<file path="src/rtl/fetch_stall_ctrl.sv">
// Pipeline hazard controller: turns I/D-cache misses, load-use hazards and branch
// redirects into per-register stall/flush controls, and counts PC-stall cycles.
module fetch_stall_ctrl #(
  parameter int CNT_WIDTH = 16
) (
  input  logic                 Clk,
  input  logic                 Rst,
  input  logic                 Imiss,
  input  logic                 Dmiss,
  input  logic                 LoadUse,
  input  logic                 Mispredict,
  output logic                 PCStall,
  output logic                 IF_ID_Stall,
  output logic                 IF_ID_Flush,
  output logic                 ID_EX_Stall,
  output logic                 ID_EX_Flush,
  output logic                 EX_MEM_Stall,
  output logic                 FlushPipeandPC,
  output logic [1:0]           State,
  output logic [CNT_WIDTH-1:0] StallCnt
);

  typedef enum logic [1:0] {
    S_IDLE       = 2'd0,
    S_IMISS      = 2'd1,
    S_IMISS_KILL = 2'd2,
    S_DMISS      = 2'd3
  } state_e;

  typedef struct packed {
    logic pc_stall;
    logic if_id_stall;
    logic if_id_flush;
    logic id_ex_stall;
    logic id_ex_flush;
    logic ex_mem_stall;
    logic flush_pc;
  } ctrl_t;

  state_e               state_q, state_d;
  logic                 redirect_pend_q, redirect_pend_d;
  logic [CNT_WIDTH-1:0] stall_cnt_q, stall_cnt_d;

  ctrl_t  idle_ctrl, ctrl, ctrl_out;
  state_e idle_next;
  logic   idle_pend;

  // IDLE decision, also reused by IMISS on the cycle the instruction returns.
  always_comb begin
    // NOTE: every combinational output gets a default first so no path infers a latch.
    idle_ctrl = '0;
    idle_next = S_IDLE;
    idle_pend = redirect_pend_q;
    if (Dmiss) begin
      idle_ctrl.pc_stall     = 1'b1;
      idle_ctrl.if_id_stall  = 1'b1;
      idle_ctrl.id_ex_stall  = 1'b1;
      idle_ctrl.ex_mem_stall = 1'b1;
      idle_pend              = redirect_pend_q | Mispredict;
      idle_next              = S_DMISS;
    end else if (Mispredict) begin
      idle_ctrl.flush_pc    = 1'b1;
      idle_ctrl.if_id_flush = 1'b1;
      idle_ctrl.id_ex_flush = 1'b1;
    end else if (LoadUse) begin
      idle_ctrl.pc_stall    = 1'b1;
      idle_ctrl.if_id_stall = 1'b1;
      idle_ctrl.id_ex_flush = 1'b1;
    end else if (Imiss) begin
      idle_ctrl.pc_stall    = 1'b1;
      idle_ctrl.if_id_flush = 1'b1;
      idle_next             = S_IMISS;
    end
  end

  always_comb begin
    ctrl            = '0;
    state_d         = state_q;
    redirect_pend_d = redirect_pend_q;
    unique case (state_q)
      S_IDLE: begin
        ctrl            = idle_ctrl;
        state_d         = idle_next;
        redirect_pend_d = idle_pend;
      end
      S_IMISS, S_IMISS_KILL: begin
        if (state_q == S_IMISS && !Imiss) begin
          ctrl            = idle_ctrl;
          state_d         = idle_next;
          redirect_pend_d = idle_pend;
        end else begin
          // Returned instruction in IMISS_KILL is wrong-path: drop it and redirect.
          ctrl.pc_stall    = Imiss;
          ctrl.if_id_flush = 1'b1;
          ctrl.flush_pc    = !Imiss;
          if (!Imiss) state_d = S_IDLE;
          if (Dmiss) begin
            ctrl.id_ex_stall  = 1'b1;
            ctrl.ex_mem_stall = 1'b1;
          end else if (state_q == S_IMISS && Mispredict) begin
            ctrl.id_ex_flush = 1'b1;
            state_d          = S_IMISS_KILL;
          end
        end
      end
      S_DMISS: begin
        if (Dmiss) begin
          ctrl.pc_stall     = 1'b1;
          ctrl.if_id_stall  = 1'b1;
          ctrl.id_ex_stall  = 1'b1;
          ctrl.ex_mem_stall = 1'b1;
          redirect_pend_d   = redirect_pend_q | Mispredict;
        end else begin
          ctrl.flush_pc    = redirect_pend_q;
          ctrl.if_id_flush = redirect_pend_q;
          ctrl.id_ex_flush = redirect_pend_q;
          redirect_pend_d  = 1'b0;
          state_d          = S_IDLE;
        end
      end
      default: state_d = S_IDLE;
    endcase
  end

  assign ctrl_out = Rst ? '0 : ctrl;

  always_comb begin
    stall_cnt_d = stall_cnt_q;
    if (ctrl_out.pc_stall && stall_cnt_q != {CNT_WIDTH{1'b1}})
      stall_cnt_d = stall_cnt_q + 1'b1;
  end

  // NOTE: state uses non-blocking assignments so every flop samples pre-edge values.
  always_ff @(posedge Clk or posedge Rst) begin
    if (Rst) begin
      state_q         <= S_IDLE;
      redirect_pend_q <= 1'b0;
      stall_cnt_q     <= '0;
    end else begin
      state_q         <= state_d;
      redirect_pend_q <= redirect_pend_d;
      stall_cnt_q     <= stall_cnt_d;
    end
  end

  assign PCStall        = ctrl_out.pc_stall;
  assign IF_ID_Stall    = ctrl_out.if_id_stall;
  assign IF_ID_Flush    = ctrl_out.if_id_flush;
  assign ID_EX_Stall    = ctrl_out.id_ex_stall;
  assign ID_EX_Flush    = ctrl_out.id_ex_flush;
  assign EX_MEM_Stall   = ctrl_out.ex_mem_stall;
  assign FlushPipeandPC = ctrl_out.flush_pc;
  assign State          = state_q;
  assign StallCnt       = stall_cnt_q;

endmodule

</file>
<file path="config.mk">
export PLATFORM = ihp-sg13g2
export DESIGN_NAME = fetch_stall_ctrl
export DESIGN_NICKNAME = d
export VERILOG_FILES = /design/src/rtl/fetch_stall_ctrl.sv
export SDC_FILE = /design/constraint.sdc
export NUM_CORES = 1
export LEC_CHECK = 0
export ABC_AREA = 0
export BUFFER_PORTS_ARGS = -buffer_cell sg13g2_buf_4
export CAP_MARGIN = 20
export CELL_PAD_IN_SITES_DETAIL_PLACEMENT = 1
export CELL_PAD_IN_SITES_GLOBAL_PLACEMENT = 2
export CORE_ASPECT_RATIO = 0.9
export CORE_MARGIN = 18
export CORE_UTILIZATION = 34
export DETAILED_ROUTE_END_ITERATION = 8
export PLACE_DENSITY_LB_ADDON = 0.15
export SLEW_MARGIN = 20
export SYNTH_ARGS = -nofsm -noshare
export SYNTH_HDL_FRONTEND = slang
export SYNTH_SLANG_ARGS = --single-unit
</file>
<file path="constraint.sdc">
create_clock -name Clk -period 1.5 [get_ports Clk]
set_input_delay 0.15 -clock Clk [delete_from_list [all_inputs] [get_ports Clk]]
set_output_delay 0.15 -clock Clk [all_outputs]
set_load 0.005 [all_outputs]
</file>
==> results of run 1 <==
[power by group]
group          switching, mW  internal, mW
combinational          0.193         0.268
clock                  0.113         0.124
sequential             0.107         0.878
[state kept, by name, indices dropped and copies added, names as in the netlist]
signal           cells
StallCnt            16
State                2
redirect_pend_q      1
[layer usage]
layer / vias up / routed length (µm) / track usage
Metal5: - / 0 / 0
Metal4: 0 / 26 / 0
Metal3: 6 / 1910 / 0.0767
Metal2: 456 / 2140 / 0.111
Metal1: 525 / - / -
[synth_stat cells, drive strengths merged]
cell    instances
and4            3
xnor2           6
nand2          14
nand4           3
inv            14
nor4            7
xor2            7
buf             4
nor2b           4
a221oi          2
nand3           4
o21ai          10
and2            3
and3            3
nand2b          3
dfrbpq         19
nor3            4
mux2            3
a21oi           5
nor2            5
a22oi           2
[cell families (layout without fill, tap and decap cells)]
| family | count (synthesis) | count (layout) |
|---|---|---|
| AND/OR/NAND/NOR | 53 | 53 |
| buffers and inverters | 18 | 59 |
| XOR/XNOR | 13 | 13 |
| flip-flops | 19 | 19 |
| multiplexers | 3 | 3 |
| AO/OA/AOI/OAI | 19 | 19 |
[worst max-delay path: stages (launching register included)]
cell      delay [ps]
dfrbpq_1         260
nor2b_1           90
a22oi_1          190
nand2_2          180
buf_1            140
inv_1             40
buf_4             90
[per-stage QoR]
step,instances,utilization,hold WS [ps]
after floorplan,125,-,272
after global placement,160,0.447,283
after detailed placement,160,0.447,290
after CTS,166,0.461,212
after global routing,166,0.462,225
final,166,0.462,217
[layout make-up]
type                       instances  area (µm²)
clock buffer                       5        72.6
clock inverter                     1        5.44
fill                             392        2930
timing repair buffer              39         503
inverter                          14        76.2
multi-input combinational         88         933
sequential                        19         931
[worst max-delay path by stage]
| stage | cells after the start | start | slack, ps | endpoint |
|---|---|---|---|---|
| 5_1_grt | 6 | State[0]$_DFFE_PP0P_ | 60 | PCStall |
| 3_5_place_dp | 5 | State[0]$_DFFE_PP0P_ | 140 | StallCnt[7]$_DFFE_PP0P_ |
| 3_3_place_gp | 6 | State[0]$_DFFE_PP0P_ | 210 | StallCnt[1]$_DFFE_PP0P_ |
| 6_report | 6 | State[0]$_DFFE_PP0P_ | 180 | PCStall |
| 2_1_floorplan | 5 | StallCnt[10]$_DFFE_PP0P_ | 400 | StallCnt[5]$_DFFE_PP0P_ |
| 4_1_cts | 6 | State[0]$_DFFE_PP0P_ | 80 | PCStall |
[what timing repair did]
action	4_1_cts	5_1_grt
setup endpoints to repair	0	1
gates resized for setup	0	1
hold endpoints to repair	0	0
==> flow_metrics.tcl, run 1 <==
set metrics [dict create \
    syn2layout_area_growth_pct 26.7 \
    max_freq_ghz 0.759 \
    cts.sinks 19 \
    hp-class "input pin to register" \
    routedWlPerCell_um 24.6 \
    grt_pass1_wl_um 6610 \
    taps 0 \
    ys_ff_latch 19 \
    crit_fanout 8 \
    num_antenna_cells 0 \
    critPathKind "register to primary output" \
    synth_area_leaders "dfrbpq_1, nand2_1, xor2_1, o21ai_1, xnor2_1" \
    crit_path_start_kind "register" \
    required_ps 1350 \
    post-cts-setup-buffers 0 \
    die_area_um2 12700 \
    fin_skew_ps 1.93 \
    grt_pass1_vias 1043 \
    dpl.hpwl_um 3300 \
    syn_nets 131 \
    die_w_um 117 \
    dr.pass1.iters 4 \
    core_area_um2 5450 \
    netlist.top_cell.by_area "dfrbpq_1" \
    placement.io_buffers 30 \
    antenna_found_initial 0 \
    timing.final.crit_share 0.878 \
    rr_worst_depth 5 \
    gp_congestion 0.499 \
    min_to "State[0]$_DFFE_PP0P_" \
    synthSimpleGateAreaFrac 0.251 \
    setup_viol 0 \
    cts_hold_buf 0 \
    min_period_ps 1320 \
    wl_um 4080 \
    layout_common_cells "buf_4, dfrbpq_1, inv_1, nand2_1, o21ai_1" \
    finalHoldViolCount 0 \
    rows 18 \
    clk_latency_ps 190 \
    regToRegEndpoint "StallCnt[7]$_DFFE_PP0P_" \
    htreeDepth 2 \
    yosysTopAreaCellShare 0.468 \
    syn_inst 125 \
    synth_xor_xnor_area_share 0.0949 \
    power_per_cell_area_nw_per_um2 668 \
    postPlaceCellArea_um2 2440 \
    rrSetupSlack_ps 230 \
    avgSynthCellArea_um2 15.9 \
    vias 987 \
    grt_setup_unrepaired "false" \
    r2r-start "State[0]$_DFFE_PP0P_" \
    worst_pin_slew_ps 301 \
    cap_viol_max_count 0 \
    outcome "finished, final reports clean" \
    tns_ps 0 \
    fp.dieH_um 109 \
    muxShareOfSynthArea 0.0274 \
    mostFrequentLayoutCell "buf_4" \
    finalNetCount 173 \
    via_per_inst 5.95 \
    clk_pin_slew_ps 40 \
    power_mw 1.68 \
    max_slew_margin 0.880 \
    overflow 0 \
    cts_tree "built" \
    power.leakage_nw 183 \
    synth_area_um2 1990 \
    min_from "Mispredict" \
    grt_max_degree 9 \
    yosysSeqAreaShare 0.468 \
    ir_worst_vdd_v 0.00421 \
    drt_iter0_drc 52 \
    layout_setup_ws_ps 182 \
    clock_path_buffers 2 \
    synthDistinctLibCells 25 \
    finalInstanceArea_um2 2520 \
    cts_buffers 5 \
    pre_cts_ws_ps 145 \
    layout-drive-gt1-share 0.235 \
    grt_use_total 0.0459 \
    cts_root_buf "buf_4" \
    final_antenna_net_count 0 \
    min_path_cells 3 \
    initial_utilization 0.365 \
    io_pins 31 \
    ys_warn_count 1 \
    drc_errors 0 \
    synth_comb_area_leader "simple AND/OR/NAND/NOR gates" \
    drv_fanout 0 \
    synth_compound_area_frac 0.0939 \
    cp.arrival_ps 1170 \
    end_kind "primary output" \
    maxSlewViolCount 0 \
]
Power figures use the tool's default switching activity.
==> run 2: changes to the inputs <==
Settings changed: CORE_UTILIZATION 34 to 35, CTS_BUF_LIST set to sg13g2_buf_8.
==> run 2 against run 1 <==
  * Sequential share of layout area fell by 0.37 points
  * Cell count fell by 1.2%
  * Total power up 8.4%
  * Critical path type unchanged
  * Die area fell by 1.9%
  * Non-clock buffer count decreased by 2
  * First-iteration DRC count shrank 38%
  * Global-route usage is 0.40 points higher
  * Hold slack better by 39 ps
  * Sequential cell count is the same
  * Combinational power about the same
==> flow_metrics.tcl, run 2 (synthesis results as in run 1) <==
set metrics [dict create \
    post-cts-setup-buffers 0 \
    initial_utilization 0.369 \
    cts_root_buf "buf_8" \
    cap_viol_max_count 0 \
    utilization 0.472 \
    mostFrequentLayoutCell "buf_4" \
    outcome "finished, final reports clean" \
    clk_latency_ps 140 \
    worst_pin_slew_ps 297 \
    core_area_um2 5390 \
    placement.io_buffers 30 \
    crit_chain "buf_1 > nor2b_1 > a21oi_1 > o21ai_1 > a221oi_1 > nor2_1 > buf_4" \
    power_mw 1.82 \
    gp_congestion 0.480 \
    use_metal2 0.119 \
    drv_fanout 0 \
    dpl.cell_count 158 \
    maxSlewViolCount 0 \
    fin_skew_ps 1.65 \
    setup_viol 0 \
    drc_errors 0 \
    cts_buffers 5 \
    die_w_um 115 \
    timing.final.crit_share 0.905 \
    die_area_um2 12400 \
    use_metal4 0 \
    cts_hold_buf 0 \
    fill_cells 376 \
    max_slew_margin 0.882 \
    clock_path_buffers 2 \
    layout_common_cells "buf_4, dfrbpq_1, inv_1, nand2_1, o21ai_1" \
    clk_pin_slew_ps 30 \
    tns_ps 0 \
    crit_path_start_kind "register" \
    finalHoldViolCount 0 \
    metal3_usage 0.0859 \
    finalInstanceArea_um2 2550 \
    dr.pass1.iters 4 \
    layout-drive-gt1-share 0.226 \
    final_antenna_net_count 0 \
    finalNetCount 171 \
    crit_fanout 6 \
    io_pins 31 \
    ir_worst_vdd_v 0.00300 \
    grt_busiest_layer "Metal2" \
    max_freq_ghz 0.737 \
    grt_pass1_wl_um 6700 \
    wl_um 4090 \
    grt_max_degree 9 \
    overflow 0 \
    grt_use_total 0.0499 \
    cts_tree "built" \
    fin_cells 164 \
    cp.arrival_ps 1210 \
    routedWlPerCell_um 24.9 \
    htreeDepth 2 \
    min_period_ps 1360 \
    cts_resized 0 \
    end_kind "primary output" \
    drt_iter0_drc 32 \
    hp-class "input pin to register" \
    largest_reg_flops 16 \
    critPathKind "register to primary output" \
    rows 18 \
    postPlaceCellArea_um2 2420 \
    power.leakage_nw 178 \
    required_ps 1350 \
    syn2layout_area_growth_pct 28.0 \
    dpl.hpwl_um 3370 \
    power_per_cell_area_nw_per_um2 717 \
    grt_setup_unrepaired "false" \
    antenna_found_initial 0 \
    via_per_inst 5.82 \
    cts.sinks 19 \
    vias 955 \
    num_antenna_cells 0 \
    taps 0 \
    slowest_delay_ps 230 \
    grt_pass1_vias 1061 \
    slowest_stage "nor2b_1" \
    fp.dieH_um 108 \
]
run 2: changes by cell type in the layout (fill, tap and decap cells not counted), sizes merged:
cell | previous run | this run
buf | 44 | 42
run 2: cell type report:
type                       instances  area, µm²  area share
clock inverter                     1       5.44     0.00214
sequential                        19        931       0.366
multi-input combinational         88        929       0.365
clock buffer                       5        118      0.0463
inverter                          14       76.2      0.0299
timing repair buffer              37        486       0.191
run 2: per-stage QoR:
step	hold slack, ps	setup slack [ps]
floorplan	272	402
global placement	283	250
detailed placement	294	223
CTS	250	151
global route	286	37.2
finish	256	143
run 2: worst max-delay path, delay by kind of cell (launching register included):
| family | cells | cell delay, ps |
|---|---|---|
| and+or+nand+nor | 2 | 310 |
| buffers and inverters | 2 | 230 |
| AOI/OAI and AO/OA | 3 | 320 |
| DFF | 1 | 210 |
run 2: final timing paths:
check                      slack, ps  cells past startpoint                      from                      end
min reg2reg                      300                      1   StallCnt[7]$_DFFE_PP0P_  StallCnt[7]$_DFFE_PP0P_
max                              140                      7      State[1]$_DFFE_PP0P_              IF_ID_Flush
min in group asynchronous        380                      2                       Rst     State[1]$_DFFE_PP0P_
max reg2reg                      260                      6  StallCnt[10]$_DFFE_PP0P_  StallCnt[3]$_DFFE_PP0P_
max in group asynchronous        830                      3                       Rst  StallCnt[5]$_DFFE_PP0P_
min                              260                      3                Mispredict     State[0]$_DFFE_PP0P_
run 2: where the power goes:
group	internal (mW)	switching, mW
Sequential	0.880	0.108
Combinational	0.266	0.195
Clock	0.247	0.129
run 2: routing by layer:
| metal | vias to the layer above | routed length, µm |
|---|---|---|
| Metal4 | 0 | 2 |
| Metal5 | - | 0 |
| Metal1 | 525 | - |
| Metal2 | 428 | 2180 |
| Metal3 | 2 | 1900 |
==> run 3: changes to the inputs <==
Settings changed: CORE_ASPECT_RATIO 0.9 to unset.
==> run 3 against run 2 <==
  * Clock skew grew 2.8 ps
  * Critical path depth is the same
  * Core utilization grew 0.37 points
  * Critical path type unchanged
  * Critical endpoint is now PCStall
  * Register-to-register slack lost 100 ps
  * Die area is essentially flat
  * Count of clock-buffer cells in the layout is the same
  * Total power grew 0.21%
==> flow_metrics.tcl, run 3 (synthesis results as in run 1) <==
set metrics [dict create \
    cts_tree "built" \
    io_pins 31 \
    grt_pass1_wl_um 6700 \
    layout_common_cells "buf_4, dfrbpq_1, inv_1, nand2_1, o21ai_1" \
    clk_latency_ps 140 \
    pwr-share-clk 0.207 \
    fill_cells 380 \
    num_antenna_cells 0 \
    grt_setup_unrepaired "false" \
    swShare 0.237 \
    outcome "finished, final reports clean" \
    grt_use_total 0.0489 \
    area.sequential_um2 931 \
    required_ps 1350 \
    hold_ws_ps 268 \
    fin_cells 166 \
    grt_max_degree 9 \
    drt_iter0_drc 31 \
    cp.arrival_ps 1220 \
    finalHoldViolCount 0 \
    htreeDepth 2 \
    power_per_cell_area_nw_per_um2 714 \
    crit_path_start_kind "register" \
    critPathKind "register to primary output" \
    cap_viol_max_count 0 \
    vias 970 \
    layout-drive-gt1-share 0.223 \
    grt_pass1_vias 1068 \
    routedWlPerCell_um 25.0 \
    cts_resized 0 \
    internal_power_mw 1.39 \
    dr.pass1.iters 4 \
    multiInputGateArea_um2 929 \
    drv_fanout 0 \
    power.leakage_nw 176 \
    wl_um 4150 \
    tns_ps 0 \
    initial_utilization 0.370 \
    timing.final.crit_share 0.917 \
    die_w_um 111 \
    rows 19 \
    pwr-share-comb 0.255 \
    placement.io_buffers 30 \
    maxSlewViolCount 0 \
    cts_buffers 5 \
    min_period_ps 1370 \
    cts_root_buf "buf_8" \
    mostFrequentLayoutCell "buf_4" \
    end_kind "primary output" \
    overflow 0 \
    clk_pin_slew_ps 30 \
    p_seq_frac 0.538 \
    drc_errors 0 \
    via_per_inst 5.84 \
    largest_reg_flops 16 \
    crit_fanout 8 \
    core_area_um2 5380 \
    cts.sinks 19 \
    fin_skew_ps 4.49 \
    dpl.hpwl_um 3340 \
    dpl.cell_count 160 \
    final_antenna_net_count 0 \
    max_slew_margin 0.868 \
    pre_cts_ws_ps 155 \
    finalNetCount 173 \
    post-cts-setup-buffers 0 \
    hp-class "input pin to register" \
    max_freq_ghz 0.727 \
    fp.dieH_um 111 \
    gp_congestion 0.489 \
    ir_worst_vdd_v 0.0110 \
    cts_hold_buf 0 \
    power.switching_mw 0.433 \
    syn2layout_area_growth_pct 28.7 \
    layout_setup_ws_ps 125 \
    die_area_um2 12400 \
    antenna_found_initial 0 \
    setup_viol 0 \
    clock_path_buffers 2 \
    taps 0 \
    worst_pin_slew_ps 331 \
]
[run 3: changes by cell type in the layout (fill, tap and decap cells not counted)]
cell	change
buf_1	+2
[run 3: cell type report]
| cell class | count | share of cell area |
|---|---|---|
| clock buffer | 5 | 0.0461 |
| timing repair buffer | 39 | 0.196 |
| sequential | 19 | 0.364 |
| inverter | 14 | 0.0298 |
| multi-input combinational | 88 | 0.363 |
| clock inverter | 1 | 0.00213 |
[run 3: layer usage]
metal   global-route usage  vias to the layer above  routed length (µm)
Metal4                   0                        0                   9
Metal3              0.0818                        2                1960
Metal5                   0                        -                   0
Metal1                   -                      526                   -
Metal2               0.118                      442                2190
[run 3: stage by stage]
stage	total power [mW]	area, µm²	utilization
after global routing	1.93	2560	0.476
after floorplan	1.19	1990	-
after CTS	1.85	2560	0.476
final	1.83	2560	0.476
after detailed placement	1.47	2440	0.453
after global placement	1.46	2440	0.453
[run 3: power by group through the flow]
stage	combinational (mW)	sequential, mW	clock, mW
final	0.466	0.984	0.378
after global routing	0.517	1.00	0.405
after CTS	0.474	0.989	0.390
after detailed placement	0.472	0.994	0
after global placement	0.469	0.988	0
after floorplan	0.221	0.969	0
[run 3: path summary, 6_finish.rpt]
| path | startpoint | end | slack (ps) | cells past startpoint |
|---|---|---|---|---|
| setup / recovery | State[1]$_DFFE_PP0P_ | PCStall | 130 | 7 |
| setup reg to reg | State[1]$_DFFE_PP0P_ | StallCnt[1]$_DFFE_PP0P_ | 160 | 7 |
| hold / removal | Mispredict | State[0]$_DFFE_PP0P_ | 270 | 3 |
| min in group asynchronous | Rst | StallCnt[9]$_DFFE_PP0P_ | 400 | 2 |
| hold reg to reg | StallCnt[7]$_DFFE_PP0P_ | StallCnt[7]$_DFFE_PP0P_ | 300 | 1 |
| max in group asynchronous | Rst | StallCnt[7]$_DFFE_PP0P_ | 720 | 4 |
[run 3: worst max-delay path, stage by stage (launching register included)]
cell      delay, ps
dfrbpq_1        200
buf_1           150
nor2_1           60
a22oi_1         140
nand2_1         250
buf_1           160
inv_1            50
buf_4            80
